File: config.mk
export PLATFORM = ihp-sg13g2
export DESIGN_NAME = uibi_arbiter_flat
export DESIGN_NICKNAME = d
export VERILOG_FILES = /design/src/rtl/uibi_arbiter_if.sv /design/src/rtl/uibi_arbiter.sv /design/src/flat_wrapper.sv
export SDC_FILE = /design/constraint.sdc
export NUM_CORES = 1
export LEC_CHECK = 0
export BUFFER_PORTS_ARGS = -buffer_cell sg13g2_buf_2
export CAP_MARGIN = 0
export CORE_UTILIZATION = 40
export CTS_BUF_LIST = sg13g2_buf_4
export CTS_CLUSTER_DIAMETER = 30
export DETAILED_ROUTE_END_ITERATION = 8
export GPL_TIMING_DRIVEN = 0
export PLACE_DENSITY = 0.74
export SLEW_MARGIN = 5
export SYNTH_ARGS = -nofsm -noshare
export SYNTH_HDL_FRONTEND = slang
export SYNTH_SLANG_ARGS = --single-unit
File: constraint.sdc
create_clock -name clk -period 0.9 [get_ports clk]
set_input_delay 0.18 -clock clk [delete_from_list [all_inputs] [get_ports clk]]
set_output_delay 0.18 -clock clk [all_outputs]
set_load 0.03 [all_outputs]
File: src/rtl/uibi_arbiter_if.sv
// uibi_arbiter_if: master-side request/response and UIBI bus signals of the arbiter
// slave modport is the arbiter's view; master modport is the requesters + bus model view
interface uibi_arbiter_if #(
    parameter int NUM_MASTERS = 2,
    parameter int XLEN        = 32,
    parameter int NUM_W       = 4,
    parameter int GNT_W       = $clog2(NUM_MASTERS)
);
    logic [NUM_MASTERS-1:0]       m_req;
    logic [NUM_MASTERS-1:0]       m_wen;
    logic [3*NUM_MASTERS-1:0]     m_mode;
    logic [XLEN*NUM_MASTERS-1:0]  m_addr;
    logic [NUM_W*NUM_MASTERS-1:0] m_num;
    logic [XLEN*NUM_MASTERS-1:0]  m_dat_w;
    logic [XLEN-1:0]              m_dat_r;
    logic [NUM_MASTERS-1:0]       m_ready;
    logic                         m_err;
    logic                         bus_req;
    logic                         bus_wen;
    logic [2:0]                   bus_mode;
    logic [XLEN-1:0]              bus_addr;
    logic [NUM_W-1:0]             bus_num;
    logic [XLEN-1:0]              bus_dat_o;
    logic [XLEN-1:0]              bus_dat_i;
    logic                         bus_ready;
    logic [GNT_W-1:0]             gnt_idx;
    modport slave (
        input  m_req, m_wen, m_mode, m_addr, m_num, m_dat_w, bus_dat_i, bus_ready,
        output m_dat_r, m_ready, m_err, bus_req, bus_wen, bus_mode, bus_addr, bus_num,
               bus_dat_o, gnt_idx
    );
    modport master (
        output m_req, m_wen, m_mode, m_addr, m_num, m_dat_w, bus_dat_i, bus_ready,
        input  m_dat_r, m_ready, m_err, bus_req, bus_wen, bus_mode, bus_addr, bus_num,
               bus_dat_o, gnt_idx
    );
endinterface

File: src/rtl/uibi_arbiter.sv
// uibi_arbiter: round-robin N-master to single UIBI bus arbiter with per-transaction timeout
// Ports: clk; rst (synchronous, active-low); u (slave side: m_* requests/responses, bus_* UIBI port, gnt_idx)
module uibi_arbiter #(
    parameter int NUM_MASTERS = 2,
    parameter int XLEN        = 32,
    parameter int NUM_W       = 4,
    parameter int TIMEOUT     = 256,
    parameter int GNT_W       = $clog2(NUM_MASTERS)
) (
    input logic          clk,
    input logic          rst,
    uibi_arbiter_if.slave u
);
    typedef enum logic [1:0] {IDLE, BUSY, RESP} state_t;
    localparam int CW = TIMEOUT > 0 ? $clog2(TIMEOUT + 1) : 1;
    state_t state, state_n;
    logic [GNT_W-1:0] last, pick, j;
    logic [CW-1:0] cnt;
    logic tmo;
    always_ff @(posedge clk)
        state <= !rst ? IDLE : state_n;
    // descending scan so the requester nearest after last wins
    always_comb begin
        pick = '0;
        j = '0;
        for (int k = NUM_MASTERS; k >= 1; k--) begin
            j = GNT_W'((int'(last) + k) % NUM_MASTERS);
            if (u.m_req[j]) pick = j;
        end
        tmo = (TIMEOUT != 0) && (cnt == CW'(TIMEOUT - 1));
        state_n = state == IDLE ? (|u.m_req ? BUSY : IDLE) :
                  state == BUSY ? (u.bus_ready || tmo ? RESP : BUSY) : IDLE;
    end
    always_ff @(posedge clk) begin
        if (!rst) begin
            u.bus_req   <= 1'b0;
            u.bus_wen   <= 1'b0;
            u.bus_mode  <= '0;
            u.bus_addr  <= '0;
            u.bus_num   <= '0;
            u.bus_dat_o <= '0;
            u.m_ready   <= '0;
            u.m_err     <= 1'b0;
            u.m_dat_r   <= '0;
            u.gnt_idx   <= '0;
            last        <= GNT_W'(NUM_MASTERS - 1);
            cnt         <= '0;
        end else begin
            u.m_ready <= '0;
            u.m_err   <= 1'b0;
            if (state == IDLE && |u.m_req) begin
                u.gnt_idx   <= pick;
                last        <= pick;
                u.bus_wen   <= u.m_wen[pick];
                u.bus_mode  <= u.m_mode[pick*3 +: 3];
                u.bus_addr  <= u.m_addr[pick*XLEN +: XLEN];
                u.bus_num   <= u.m_num[pick*NUM_W +: NUM_W];
                u.bus_dat_o <= u.m_dat_w[pick*XLEN +: XLEN];
                u.bus_req   <= 1'b1;
                cnt         <= '0;
            end
            // bus_ready takes precedence over a coincident timeout
            if (state == BUSY) begin
                if (u.bus_ready || tmo) begin
                    u.bus_req <= 1'b0;
                    u.m_ready <= NUM_MASTERS'(1) << u.gnt_idx;
                    u.m_err   <= !u.bus_ready;
                    u.m_dat_r <= u.bus_ready ? u.bus_dat_i : '0;
                end else if (TIMEOUT != 0) begin
                    cnt <= cnt + CW'(1);
                end
            end
        end
    end
endmodule

File: src/flat_wrapper.sv
// flat-port wrapper written by rule: the top's interface ports become plain ports
module uibi_arbiter_flat 
#(
    parameter int NUM_MASTERS = 2,
    parameter int XLEN        = 32,
    parameter int NUM_W       = 4,
    parameter int TIMEOUT     = 256,
    parameter int GNT_W       = $clog2(NUM_MASTERS)
)
  (clk, rst, u_m_req, u_m_wen, u_m_mode, u_m_addr, u_m_num, u_m_dat_w, u_bus_dat_i, u_bus_ready, u_m_dat_r, u_m_ready, u_m_err, u_bus_req, u_bus_wen, u_bus_mode, u_bus_addr, u_bus_num, u_bus_dat_o, u_gnt_idx);
  uibi_arbiter_if #(.NUM_MASTERS(NUM_MASTERS), .XLEN(XLEN), .NUM_W(NUM_W), .GNT_W(GNT_W)) u_i ();
  input logic clk;
  input logic rst;
  input wire logic [$bits(u_i.m_req)-1:0] u_m_req;
  input wire logic [$bits(u_i.m_wen)-1:0] u_m_wen;
  input wire logic [$bits(u_i.m_mode)-1:0] u_m_mode;
  input wire logic [$bits(u_i.m_addr)-1:0] u_m_addr;
  input wire logic [$bits(u_i.m_num)-1:0] u_m_num;
  input wire logic [$bits(u_i.m_dat_w)-1:0] u_m_dat_w;
  input wire logic [$bits(u_i.bus_dat_i)-1:0] u_bus_dat_i;
  input wire logic [$bits(u_i.bus_ready)-1:0] u_bus_ready;
  output wire logic [$bits(u_i.m_dat_r)-1:0] u_m_dat_r;
  output wire logic [$bits(u_i.m_ready)-1:0] u_m_ready;
  output wire logic [$bits(u_i.m_err)-1:0] u_m_err;
  output wire logic [$bits(u_i.bus_req)-1:0] u_bus_req;
  output wire logic [$bits(u_i.bus_wen)-1:0] u_bus_wen;
  output wire logic [$bits(u_i.bus_mode)-1:0] u_bus_mode;
  output wire logic [$bits(u_i.bus_addr)-1:0] u_bus_addr;
  output wire logic [$bits(u_i.bus_num)-1:0] u_bus_num;
  output wire logic [$bits(u_i.bus_dat_o)-1:0] u_bus_dat_o;
  output wire logic [$bits(u_i.gnt_idx)-1:0] u_gnt_idx;
  assign u_i.m_req = u_m_req;
  assign u_i.m_wen = u_m_wen;
  assign u_i.m_mode = u_m_mode;
  assign u_i.m_addr = u_m_addr;
  assign u_i.m_num = u_m_num;
  assign u_i.m_dat_w = u_m_dat_w;
  assign u_i.bus_dat_i = u_bus_dat_i;
  assign u_i.bus_ready = u_bus_ready;
  assign u_m_dat_r = u_i.m_dat_r;
  assign u_m_ready = u_i.m_ready;
  assign u_m_err = u_i.m_err;
  assign u_bus_req = u_i.bus_req;
  assign u_bus_wen = u_i.bus_wen;
  assign u_bus_mode = u_i.bus_mode;
  assign u_bus_addr = u_i.bus_addr;
  assign u_bus_num = u_i.bus_num;
  assign u_bus_dat_o = u_i.bus_dat_o;
  assign u_gnt_idx = u_i.gnt_idx;
  uibi_arbiter #(.NUM_MASTERS(NUM_MASTERS), .XLEN(XLEN), .NUM_W(NUM_W), .TIMEOUT(TIMEOUT), .GNT_W(GNT_W)) u_core (.clk(clk), .rst(rst), .u(u_i));
endmodule
==> results of run 1 <==
[per-stage QoR]
step | setup WS (ns) | hold slack [ns] | TNS, ns | power (uW)
final | -0.232 | 0.0318 | -18.15 | 17000
after global routing | -0.285 | -0.00526 | -26.55 | 17500
after CTS | -0.214 | 0.00138 | -16.77 | 15900
after global placement | -0.274 | 0.263 | -22.14 | 10600
after floorplan | -0.0500 | 0.277 | -2.15 | 9680
after detailed placement | -0.868 | 0.274 | -64.17 | 10800
[critical path, delay by kind of cell (launching register included)]
kind            cells  cell delay (ns)
buf+inv             3             0.30
simple gates        2             0.27
compound gates      2             0.22
flops               1             0.21
[layout by cell type, fill, tap and decap left out, types with 2 or more instances in the layout]
cell | synthesis | routed
nor3_1 | 151 | 14
nor2_1 | 76 | 16
nor2_2 | 2 | 62
buf_1 | 32 | 146
inv_1 | 76 | 84
nand2_1 | 12 | 10
nor2b_1 | 4 | 3
a21oi_1 | 77 | 26
a21o_1 | 33 | 33
a21oi_2 | 1 | 52
a221oi_1 | 2 | 2
nor3_2 | 1 | 138
nand2_2 | 1 | 3
tiehi | 1 | 121
nand3_1 | 5 | 5
o21ai_1 | 8 | 8
buf_2 | 15 | 199
buf_8 | 16 | 142
and2_1 | 36 | 36
dfrbpq_2 | 0 | 112
dlygate4sd3_1 | 0 | 26
buf_4 | 8 | 55
mux2_1 | 2 | 2
nand3b_1 | 4 | 4
dfrbpq_1 | 121 | 9
buf_16 | 0 | 54
and3_1 | 74 | 74
nand2b_1 | 3 | 2
[what timing repair did]
item / CTS / global route
pin swaps: 117 / 97
endpoints found under the setup margin: 195 / 230
setup buffers: 48 / 99
hold endpoints to repair: 7 / 19
resized for setup: 532 / 226
hold buffers: 7 / 19
[path summary, 6_finish.rpt]
check        slack, ns  cells past startpoint                     startpoint                                 to
max              -0.23                      7       u_core.cnt[3]$_SDFF_PN0_  u_core.u.m_dat_r[10]$_SDFFE_PN0P_
min               0.03                      3                            rst         u_core.state[1]$_SDFF_PP0_
max reg2reg      -0.23                      7       u_core.cnt[3]$_SDFF_PN0_  u_core.u.m_dat_r[10]$_SDFFE_PN0P_
min reg2reg       0.29                      1  u_core.u.gnt_idx$_SDFFE_PN0P_     u_core.u.m_ready[0]$_SDFF_PN0_
[per-layer routing]
layer | vias to the layer above | wire (um)
Metal1 | 3922 | -
Metal2 | 3867 | 24600
Metal3 | 374 | 17900
Metal4 | 2 | 3380
Metal5 | - | 3
[kinds of logic (layout without fill, tap and decap cells)]
group                     Yosys count  count (layout)  synth area share [%]
DFF                               121             121                  49.1
muxes                               2               2                 0.300
AOI/OAI and AO/OA                 121             121                  10.2
xor gates and xnor gates            1               1                 0.120
and+or+nand+nor                   377             377                  29.6
buffers and inverters             148             707                  10.6
other                               1             121                0.0601
[final cells by class]
type	count	area [um^2]	area share (%)
Buffer	64	1360	5.71
Clock buffer	49	711	3.00
Timing Repair Buffer	509	7820	32.9
Sequential cell	121	6130	25.8
Tie cell	121	878	3.70
Inverter	77	425	1.79
Multi-Input combinational cell	501	6380	26.9
Clock inverter	8	43.5	0.183
[power by group]
group          total [uW]  internal [uW]  switching [uW]
sequential           8190           7940             251
clock                3680           2010            1670
combinational        5080           2910            2170
[state kept, by name (all words and copies together) (netlist names)]
register            count
u_core.u.gnt_idx        1
u_core.u.m_err          1
u_core.u.bus_dat_o     32
u_core.u.m_ready        2
u_core.u.m_dat_r       32
u_core.u.bus_mode       3
u_core.last             1
u_core.u.bus_wen        1
u_core.cnt              9
u_core.state            2
u_core.u.bus_num        4
u_core.u.bus_addr      32
u_core.u.bus_req        1
==> summary.md, run 1 <==
| Metric | Value |
|---|---|
| Status | complete, but fails checks |
| Failing checks | max-fanout violations, negative setup slack |
| Clk root buf | buf_4 |
| Metal2 GRT Util | 30.3% |
| Gpl congestion | 0.608 |
| First-pass GRT wire length | 59,300 um |
| Global Route Usage Sum | 11.8% |
| Synth warn | 1 |
| Row Count | 45 |
| Vias in the first global route | 7,834 |
| Worst-Margin Slew | 0.274 ns |
| Fin. Hold Viols | 0 |
| Worst Hold Class | in2reg |
| Library cells used by synthesis | 34 |
| CTS buffer count | 49 |
| Die footprint | 0.0436 mm^2 |
| Worst-skew pair later-pin latency | 0.40 ns |
| Critical Path, Cell by Cell | nand3_1 > nor2_2 > a221oi_1 > buf_4 > buf_8 > buf_16 > a21o_1 |
| Nets | 1,625 |
| Worst IR Drop VDD | 10.9 mV |
| Relative slew slack | 89.1% |
| Pins over their fanout limit | 1 |
| Slew Viols, Final | 0 |
| DR DRC count | 0 |
| Metal4 Usage GRT | 0.493% |
| Post-synth top area share | 49.1% |
| Antenna violation net count after detailed routing | 0 |
| Drt initial violations | 429 |
| Final setup fails | 122 |
| Layout area overhead | 96.5% |
| Reg clk slew, reported paths | 0.04 ns |
| Static Leakage | 0.676 uW |
| H-tree depth | 5 |
| Placed cell area | 0.0164 mm^2 |
| Share of layout cells above drive strength 1 | 56.7% |
| Detailed-route via count | 8,165 |
| Cell Area, Synth | 0.0121 mm^2 |
| CTS sink cnt | 121 |
| Post-layout util | 80.6% |
| Routed vias/inst | 5.63 |
| RSZ-0062 raised after global routing | yes |
| Final std cells w/o fill | 1,450 |
| Yosys reg bits | 121 |
| Crit path max fanout | 8 |
| Critical Path Start Type | flip-flop |
| Critical path's slowest cell | dfrbpq_2 |
| Layout Skew | 0.0184 ns |
| Worst setup margin | -0.232 ns |
| N_taps | 0 |
| Ant. Diodes | 0 |
| Tmin final | 1.13 ns |
| Maxcap violations | 0 |
| Top-count cell post-synth | nor3_1 |
| Finished Cell Area | 0.0237 mm^2 |
| TritonCTS clock tree | built |
| Die Height | 209 um |
| Largest net degree at the start of global routing | 17 |
| Sequential area share after synthesis | 49.1% |
| Core area | 0.0295 mm^2 |
| Max stage delay on crit path | 0.21 ns |
| Mapped Avg Cell Area | 15.7 um^2 |
| Top FF cell, synth | dfrbpq_1 |
| Leading area contributor after synthesis | dfrbpq_1 |
| Port bufs | 286 |
| HPWL after detailed placement | 27,800 um |
| Avg WL per Cell | 31.7 um |
| Final Cycle Share | 126% |
| Cells after Synth | 771 |
| Synth cell count leaders | nor3_1 (151), dfrbpq_1 (121), a21oi_1 (77), inv_1 (76), nor2_1 (76) |
| Metal3 Resource Use GR | 18.0% |
| TritonRoute pass-1 iters | 4 |
| Critical path class | reg2reg |
| Die W | 209 um |
| Drt total wl | 46,000 um |
| Dpl cells | 1,240 |
| IO Pins | 290 |
| GR peak layer | Metal2 |
| P per Cell Area | 714 mW/mm^2 |
| Initial antenna violation count | 0 |
| Fill count | 971 |
| Crit end category | flip-flop |
| Cells taking the most area after synthesis | dfrbpq_1 (49%), nor3_1 (11%), and3_1 (7.8%) |
| Worst path required time | 1.17 ns |
| Starting Density | 41.0% |
| Gr ovfl total | 0 |
| Clock buffer depth | 3 |
| Worst endpoint data arrival time | 1.40 ns |
| Max Fclk | 0.884 GHz |
(Power assumes the default switching activity.)
==> run 2: changes to the inputs <==
==> constraint.sdc (replaced) <==
create_clock -name clk -period 0.9 [get_ports clk]
set_input_delay 0.09 -clock clk [delete_from_list [all_inputs] [get_ports clk]]
set_output_delay 0.09 -clock clk [all_outputs]
set_load 0.03 [all_outputs]
==> run 2 against run 1 <==
The run still ends with max-fanout violations, negative setup slack unresolved. Setup slack worse by 0.012 ns. Die area unchanged. Clock skew down 0.0036 ns. Wire length up 3.0%. Sequential power down 2%. Critical path depth unchanged. Count of clock-buffer cells in the layout unchanged. Combinational power down 6.3%. Total power down 3.4%. Clock power down 2%. Critical path type unchanged. Largest power group unchanged.
==> summary.md, run 2 (same netlist as run 1, synthesis figures left out) <==
| Metric | Value |
|---|---|
| Metal4 wire length | 5160 um |
| Global Route Usage Sum | 13.1% |
| Critical path's slowest cell | dfrbpq_2 |
| RR Endpoint | u_core.u.m_dat_r[12]$_SDFFE_PN0P_ |
| Die footprint | 0.0436 mm^2 |
| Detailed-route via count | 8,856 |
| Final setup fails | 120 |
| Static Leakage | 0.677 uW |
| Regs by FF count | u_core.u.bus_addr (32), u_core.u.bus_dat_o (32), u_core.u.m_dat_r (32) |
| Worst-Margin Slew | 0.279 ns |
| Port bufs | 286 |
| Failing checks | max-fanout violations, negative setup slack |
| Row Count | 45 |
| Final Cycle Share | 127% |
| Max layer used | Metal5 |
| HPWL after detailed placement | 26,600 um |
| H-tree depth | 5 |
| Vias in the first global route | 8,396 |
| Most frequent cells in the layout | buf_2 (295), dlygate4sd3_1 (161), nor3_2 (128) |
| Dpl cells | 1,240 |
| Final std cells w/o fill | 1,507 |
| Core area | 0.0295 mm^2 |
| RSZ-0062 raised after global routing | yes |
| Tmin final | 1.14 ns |
| DR DRC count | 0 |
| Routed vias/inst | 5.88 |
| Ant. Diodes | 0 |
| Avg WL per Cell | 31.4 um |
| Max Fclk | 0.874 GHz |
| Die W | 209 um |
| Largest net degree at the start of global routing | 17 |
| Gr ovfl total | 0 |
| Drt initial violations | 634 |
| Reg2reg path depth | 7 |
| Drt total wl | 47,300 um |
| N_taps | 0 |
| Maxcap violations | 0 |
| Critical Path, Cell by Cell | nand3_1 > nor2_2 > a221oi_1 > buf_4 > buf_8 > buf_16 > a21o_1 |
| Fin. Hold Viols | 0 |
| Crit path max fanout | 8 |
| P per Cell Area | 692 mW/mm^2 |
| Commonest non-fill, non-tap cell in the layout | buf_2 |
| Clock network power share | 21.9% |
| Fill count | 914 |
| Critical Path Start Type | flip-flop |
| Status | complete, but fails checks |
| IO Pins | 290 |
| Switch share | 24.0% |
| Layout Skew | 0.0148 ns |
| Initial antenna violation count | 0 |
| CTS sink cnt | 121 |
| Nets | 1,682 |
| Worst path required time | 1.17 ns |
| Gpl congestion | 0.586 |
| Metal3 routed WL | 17,300 um |
| FF-to-FF setup slack | -0.24 ns |
| Post-layout util | 80.3% |
| Slew Viols, Final | 0 |
| Relative slew slack | 88.9% |
| Crit end category | flip-flop |
| TritonCTS clock tree | built |
| Worst hold endpoint | u_core.u.bus_addr[30]$_SDFFE_PN0P_ |
| Pins over their fanout limit | 1 |
| Antenna violation net count after detailed routing | 0 |
| CTS buffer count | 49 |
| Clock buffer depth | 3 |
| Internal power | 12,400 uW |
| Worst Hold Class | in2reg |
| Reg clk slew, reported paths | 0.04 ns |
| Worst IR Drop VDD | 9.68 mV |
| Critical path buffers and inverters | 3 |
| Layout area overhead | 95.8% |
| Worst Hold Depth | 5 |
| Worst-skew pair later-pin latency | 0.40 ns |
| First-pass GRT wire length | 64,500 um |
| Wire length on Metal2 | 24,800 um |
| Die Height | 209 um |
| Sw Pwr | 3930 uW |
| Combinational Power Share | 29.1% |
| Share of layout cells above drive strength 1 | 45.7% |
| Clk root buf | buf_4 |
| Reg2reg start | u_core.cnt[3]$_SDFF_PN0_ |
| TritonRoute pass-1 iters | 4 |
| Worst setup margin | -0.244 ns |
| Sequential power share | 49.0% |
| Starting Density | 41.0% |
| Crit path max-delay family | simple AND/OR/NAND/NOR gates |
| HP Start | u_m_addr[30] |
| Max stage delay on crit path | 0.22 ns |
| Worst endpoint data arrival time | 1.42 ns |
| Critical path class | reg2reg |
==> run 2: changes by cell type in the layout (fill, tap and decap cells not counted), moves of 20 or more <==
cell	before	now
buf_1	146	73
buf_8	142	36
nor2_2	62	42
dfrbpq_2	112	12
buf_2	199	295
nor2_1	16	36
dfrbpq_1	9	109
dlygate4sd3_1	26	161
==> run 2: area by class of cell <==
type	instances	area, um^2	area share, %
buffer	67	1520	6.42
clock buffer	49	711	3.01
clock inverter	8	43.5	0.184
inverter	77	425	1.79
multi-input combinational	501	6230	26.4
sequential	121	5950	25.1
tie	121	878	3.71
timing repair buffer	563	7900	33.4
==> run 2: through the flow <==
stage               setup WS, ns  power [uW]  instance area [um^2]  setup TNS (ns)  hold WS, ns
floorplan                -0.0500        9480                 13000           -1.52        0.248
global placement          -0.218       10400                 15600          -16.09        0.265
detailed placement        -0.756       10500                 16000          -55.06        0.282
CTS                       -0.207       15700                 22500          -15.62    0.0000692
global route              -0.322       16900                 23700          -29.82      0.00497
finish                    -0.244       16400                 23700          -21.18       0.0167
==> run 2: worst max path at each step <==
| stage | start | to | slack, ns | depth (start not counted) |
|---|---|---|---|---|
| after floorplan | u_core.state[1]$_SDFF_PP0_ | u_core.u.m_dat_r[10]$_SDFFE_PN0P_ | -0.05 | 6 |
| final | u_core.cnt[3]$_SDFF_PN0_ | u_core.u.m_dat_r[12]$_SDFFE_PN0P_ | -0.24 | 7 |
| after global routing | u_core.state[0]$_SDFF_PN0_ | u_core.u.bus_dat_o[9]$_SDFFE_PN0P_ | -0.32 | 9 |
| after detailed placement | u_core.last$_SDFFE_PN1P_ | u_core.u.bus_dat_o[21]$_SDFFE_PN0P_ | -0.76 | 10 |
| after CTS | u_core.state[0]$_SDFF_PN0_ | u_core.u.bus_dat_o[21]$_SDFFE_PN0P_ | -0.21 | 9 |
| after global placement | u_core.last$_SDFFE_PN1P_ | u_core.u.bus_dat_o[21]$_SDFFE_PN0P_ | -0.22 | 7 |
==> run 2: routing by layer <==
metal   global-route usage (%)  vias to the layer above
Metal1                       -                     4030
Metal2                    35.2                     4249
Metal3                    17.2                      573
Metal4                    2.28                        4
Metal5                       0                        -
==> run 2: worst register-to-register path: cells and delay by family (launching register included) <==
kind | cells | stage delay [ns]
buffers and inverters | 3 | 0.29
AOI/OAI and AO/OA | 2 | 0.22
and+or+nand+nor | 2 | 0.30
DFF | 1 | 0.22
==> run 2: timing repair <==
item	CTS	global route
setup endpoints to repair	118	127
setup buffers	33	20
hold buffers	146	15
endpoints found under the hold margin	107	12
pin swaps	138	78
resized for setup	372	103
==> run 2: power groups by stage <==
stage / sequential (uW) / combinational (uW) / clock, uW
floorplan: 8410 / 1070 / 0
global placement: 8020 / 2360 / 0
detailed placement: 8040 / 2490 / 0
CTS: 7970 / 4150 / 3570
global route: 8040 / 4980 / 3920
finish: 8020 / 4760 / 3590
==> run 3: changes to the inputs <==
--- a/config.mk
+++ b/config.mk
@@ -12,7 +12,7 @@
 export CTS_CLUSTER_DIAMETER = 30
 export DETAILED_ROUTE_END_ITERATION = 8
 export GPL_TIMING_DRIVEN = 0
-export PLACE_DENSITY = 0.74
+export PLACE_DENSITY = 0.71
 export SLEW_MARGIN = 5
 export SYNTH_ARGS = -nofsm -noshare
 export SYNTH_HDL_FRONTEND = slang
==> constraint.sdc (replaced) <==
create_clock -name clk -period 1.3 [get_ports clk]
set_input_delay 0.13 -clock clk [delete_from_list [all_inputs] [get_ports clk]]
set_output_delay 0.13 -clock clk [all_outputs]
set_load 0.03 [all_outputs]
==> run 3 against run 2 <==
Register-to-register slack gained 0.30 ns. Utilization decreased by 20 points. Clock skew is 0.0030 ns lower. Flip-flop and latch count unchanged. Setup slack better by 0.30 ns. Sequential share of layout area grew 8.0 points. Via count is 21% lower. The run ends with max-fanout violations unresolved. Wire length down 27%.
==> summary.md, run 3 (same netlist as run 1, synthesis figures left out) <==
| Metric | Value |
|---|---|
| Row Count | 45 |
| Ant. Diodes | 0 |
| Regs by FF count | u_core.u.bus_addr (32), u_core.u.bus_dat_o (32), u_core.u.m_dat_r (32) |
| Finished Cell Area | 0.0179 mm^2 |
| Fin. Hold Viols | 0 |
| Reg2reg path depth | 10 |
| Drt initial violations | 356 |
| Slew Viols, Final | 0 |
| TritonCTS clock tree | built |
| Core area | 0.0295 mm^2 |
| Drt total wl | 34,600 um |
| Commonest non-fill, non-tap cell in the layout | buf_2 |
| Crit end category | flip-flop |
| Detailed-route via count | 6,998 |
| Worst endpoint data arrival time | 1.49 ns |
| Share of layout cells above drive strength 1 | 31.1% |
| Max Fclk | 0.806 GHz |
| Die footprint | 0.0436 mm^2 |
| DR DRC count | 0 |
| Worst path required time | 1.55 ns |
| Critical path class | reg2reg |
| Final Cycle Share | 95.4% |
| Worst hold endpoint | u_core.u.bus_addr[29]$_SDFFE_PN0P_ |
| Static Leakage | 0.836 uW |
| Worst IR Drop VDD | 7.16 mV |
| Initial antenna violation count | 0 |
| Antenna violation net count after detailed routing | 0 |
| RR Endpoint | u_core.u.bus_dat_o[15]$_SDFFE_PN0P_ |
| Worst-skew pair later-pin latency | 0.38 ns |
| Post-layout util | 60.6% |
| IO Pins | 290 |
| Avg WL per Cell | 25.7 um |
| Gpl congestion | 0.593 |
| Fill count | 1,620 |
| FF-to-FF setup slack | 0.06 ns |
| Port bufs | 286 |
| Layout Skew | 0.0119 ns |
| PnR Total Power | 9840 uW |
| Reg2reg start | u_core.last$_SDFFE_PN1P_ |
| Clock buffer depth | 3 |
| N_taps | 0 |
| Starting Density | 41.0% |
| HPWL after detailed placement | 27,000 um |
| TritonRoute pass-1 iters | 4 |
| First-pass GRT wire length | 51,900 um |
| Critical Path Start Type | flip-flop |
| Crit path max fanout | 8 |
| P per Cell Area | 550 mW/mm^2 |
| Die Height | 209 um |
| H-tree depth | 5 |
| Final setup fails | 0 |
| Vias in the first global route | 7,372 |
| Largest net degree at the start of global routing | 17 |
| Nets | 1,526 |
| Pins over their fanout limit | 1 |
| Status | complete, but fails checks |
| Die W | 209 um |
| Clk root buf | buf_4 |
| Reg clk slew, reported paths | 0.04 ns |
| Global Route Usage Sum | 10.4% |
| Routed vias/inst | 5.18 |
| Worst-Margin Slew | 0.266 ns |
| Placed cell area | 0.0160 mm^2 |
| Tmin final | 1.24 ns |
| Most frequent cells in the layout | buf_2 (310), nor3_1 (135), dfrbpq_1 (121), tiehi (121), inv_1 (83) |
| HP Start | u_m_addr[29] |
| Setup_tns | 0 ns |
| Worst Hold Class | in2reg |
| Worst Hold Depth | 5 |
| Maxcap violations | 0 |
| CTS buffer count | 49 |
| Hold Slack | 0.0335 ns |
| CTS sink cnt | 121 |
| Gr ovfl total | 0 |
| Failing checks | max-fanout violations |
| Layout area overhead | 47.9% |
| Relative slew slack | 89.4% |
run 3: changes by cell type in the layout (fill, tap and decap cells not counted), sizes merged:
cell	change
buf	-44
dlygate4sd3	-112
inv	-1
run 3: area by class of cell:
class                   instances  area [um^2]  share of cell area (%)
plain buffers                  71          882                    4.94
clock buffers                  49          711                    3.98
clock inverters                 7         38.1                   0.213
inverters                      77          425                    2.38
multi-input cells             501         4990                    27.9
flip-flops and latches        121         5930                    33.2
tie cells                     121          878                    4.91
repair buffers                403         4020                    22.5
run 3: repair_timing:
item	4_1_cts	5_1_grt
gates resized for setup	27	25
endpoints found under the hold margin	41	10
hold buffers	39	10
setup buffers	1	4
pin swaps	1	6
endpoints found under the setup margin	84	79
run 3: worst max path at each step:
| stage | from | end | slack [ns] | cells after the start |
|---|---|---|---|---|
| after CTS | u_core.last$_SDFFE_PN1P_ | u_core.u.bus_dat_o[15]$_SDFFE_PN0P_ | -0.003 | 10 |
| after global placement | u_m_req[0] | u_core.u.bus_dat_o[15]$_SDFFE_PN0P_ | 0.19 | 8 |
| after detailed placement | u_m_req[0] | u_core.u.bus_dat_o[15]$_SDFFE_PN0P_ | -0.41 | 11 |
| after global routing | u_core.last$_SDFFE_PN1P_ | u_core.u.bus_dat_o[15]$_SDFFE_PN0P_ | -0.003 | 10 |
| after floorplan | u_core.state[1]$_SDFF_PP0_ | u_core.u.m_dat_r[10]$_SDFFE_PN0P_ | 0.33 | 7 |
| final | u_core.last$_SDFFE_PN1P_ | u_core.u.bus_dat_o[15]$_SDFFE_PN0P_ | 0.06 | 10 |
run 3: per-layer routing:
| metal | share of wire, % | up-vias | wire [um] | global-route usage (%) |
|---|---|---|---|---|
| Metal2 | 50 | 3148 | 17500 | 24.6 |
| Metal3 | 47 | 129 | 16200 | 17.5 |
| Metal5 | 0 | - | 0 | 0 |
| Metal1 | - | 3721 | - | - |
| Metal4 | 2.9 | 0 | 1020 | 0.181 |
run 3: where the power goes:
| part | internal [uW] | switching, uW |
|---|---|---|
| sequential | 5410 | 101 |
| combinational | 847 | 1050 |
| clock | 1390 | 1040 |
run 3: through the flow:
stage,worst slack [ns],instances
floorplan,0.335,891
global placement,0.192,1177
detailed placement,-0.413,1240
CTS,-0.00264,1336
global route,-0.00265,1350
finish,0.0593,1350
run 3: critical path, cell delays in order, from the launching register on:
cell and delay, ns:
dfrbpq_1 0.20, nand2_1 0.05, buf_4 0.11, buf_8 0.09, buf_4 0.10, buf_8 0.09
buf_4 0.10, buf_4 0.12, a21oi_2 0.08, nor3_2 0.13, nor3_1 0.05
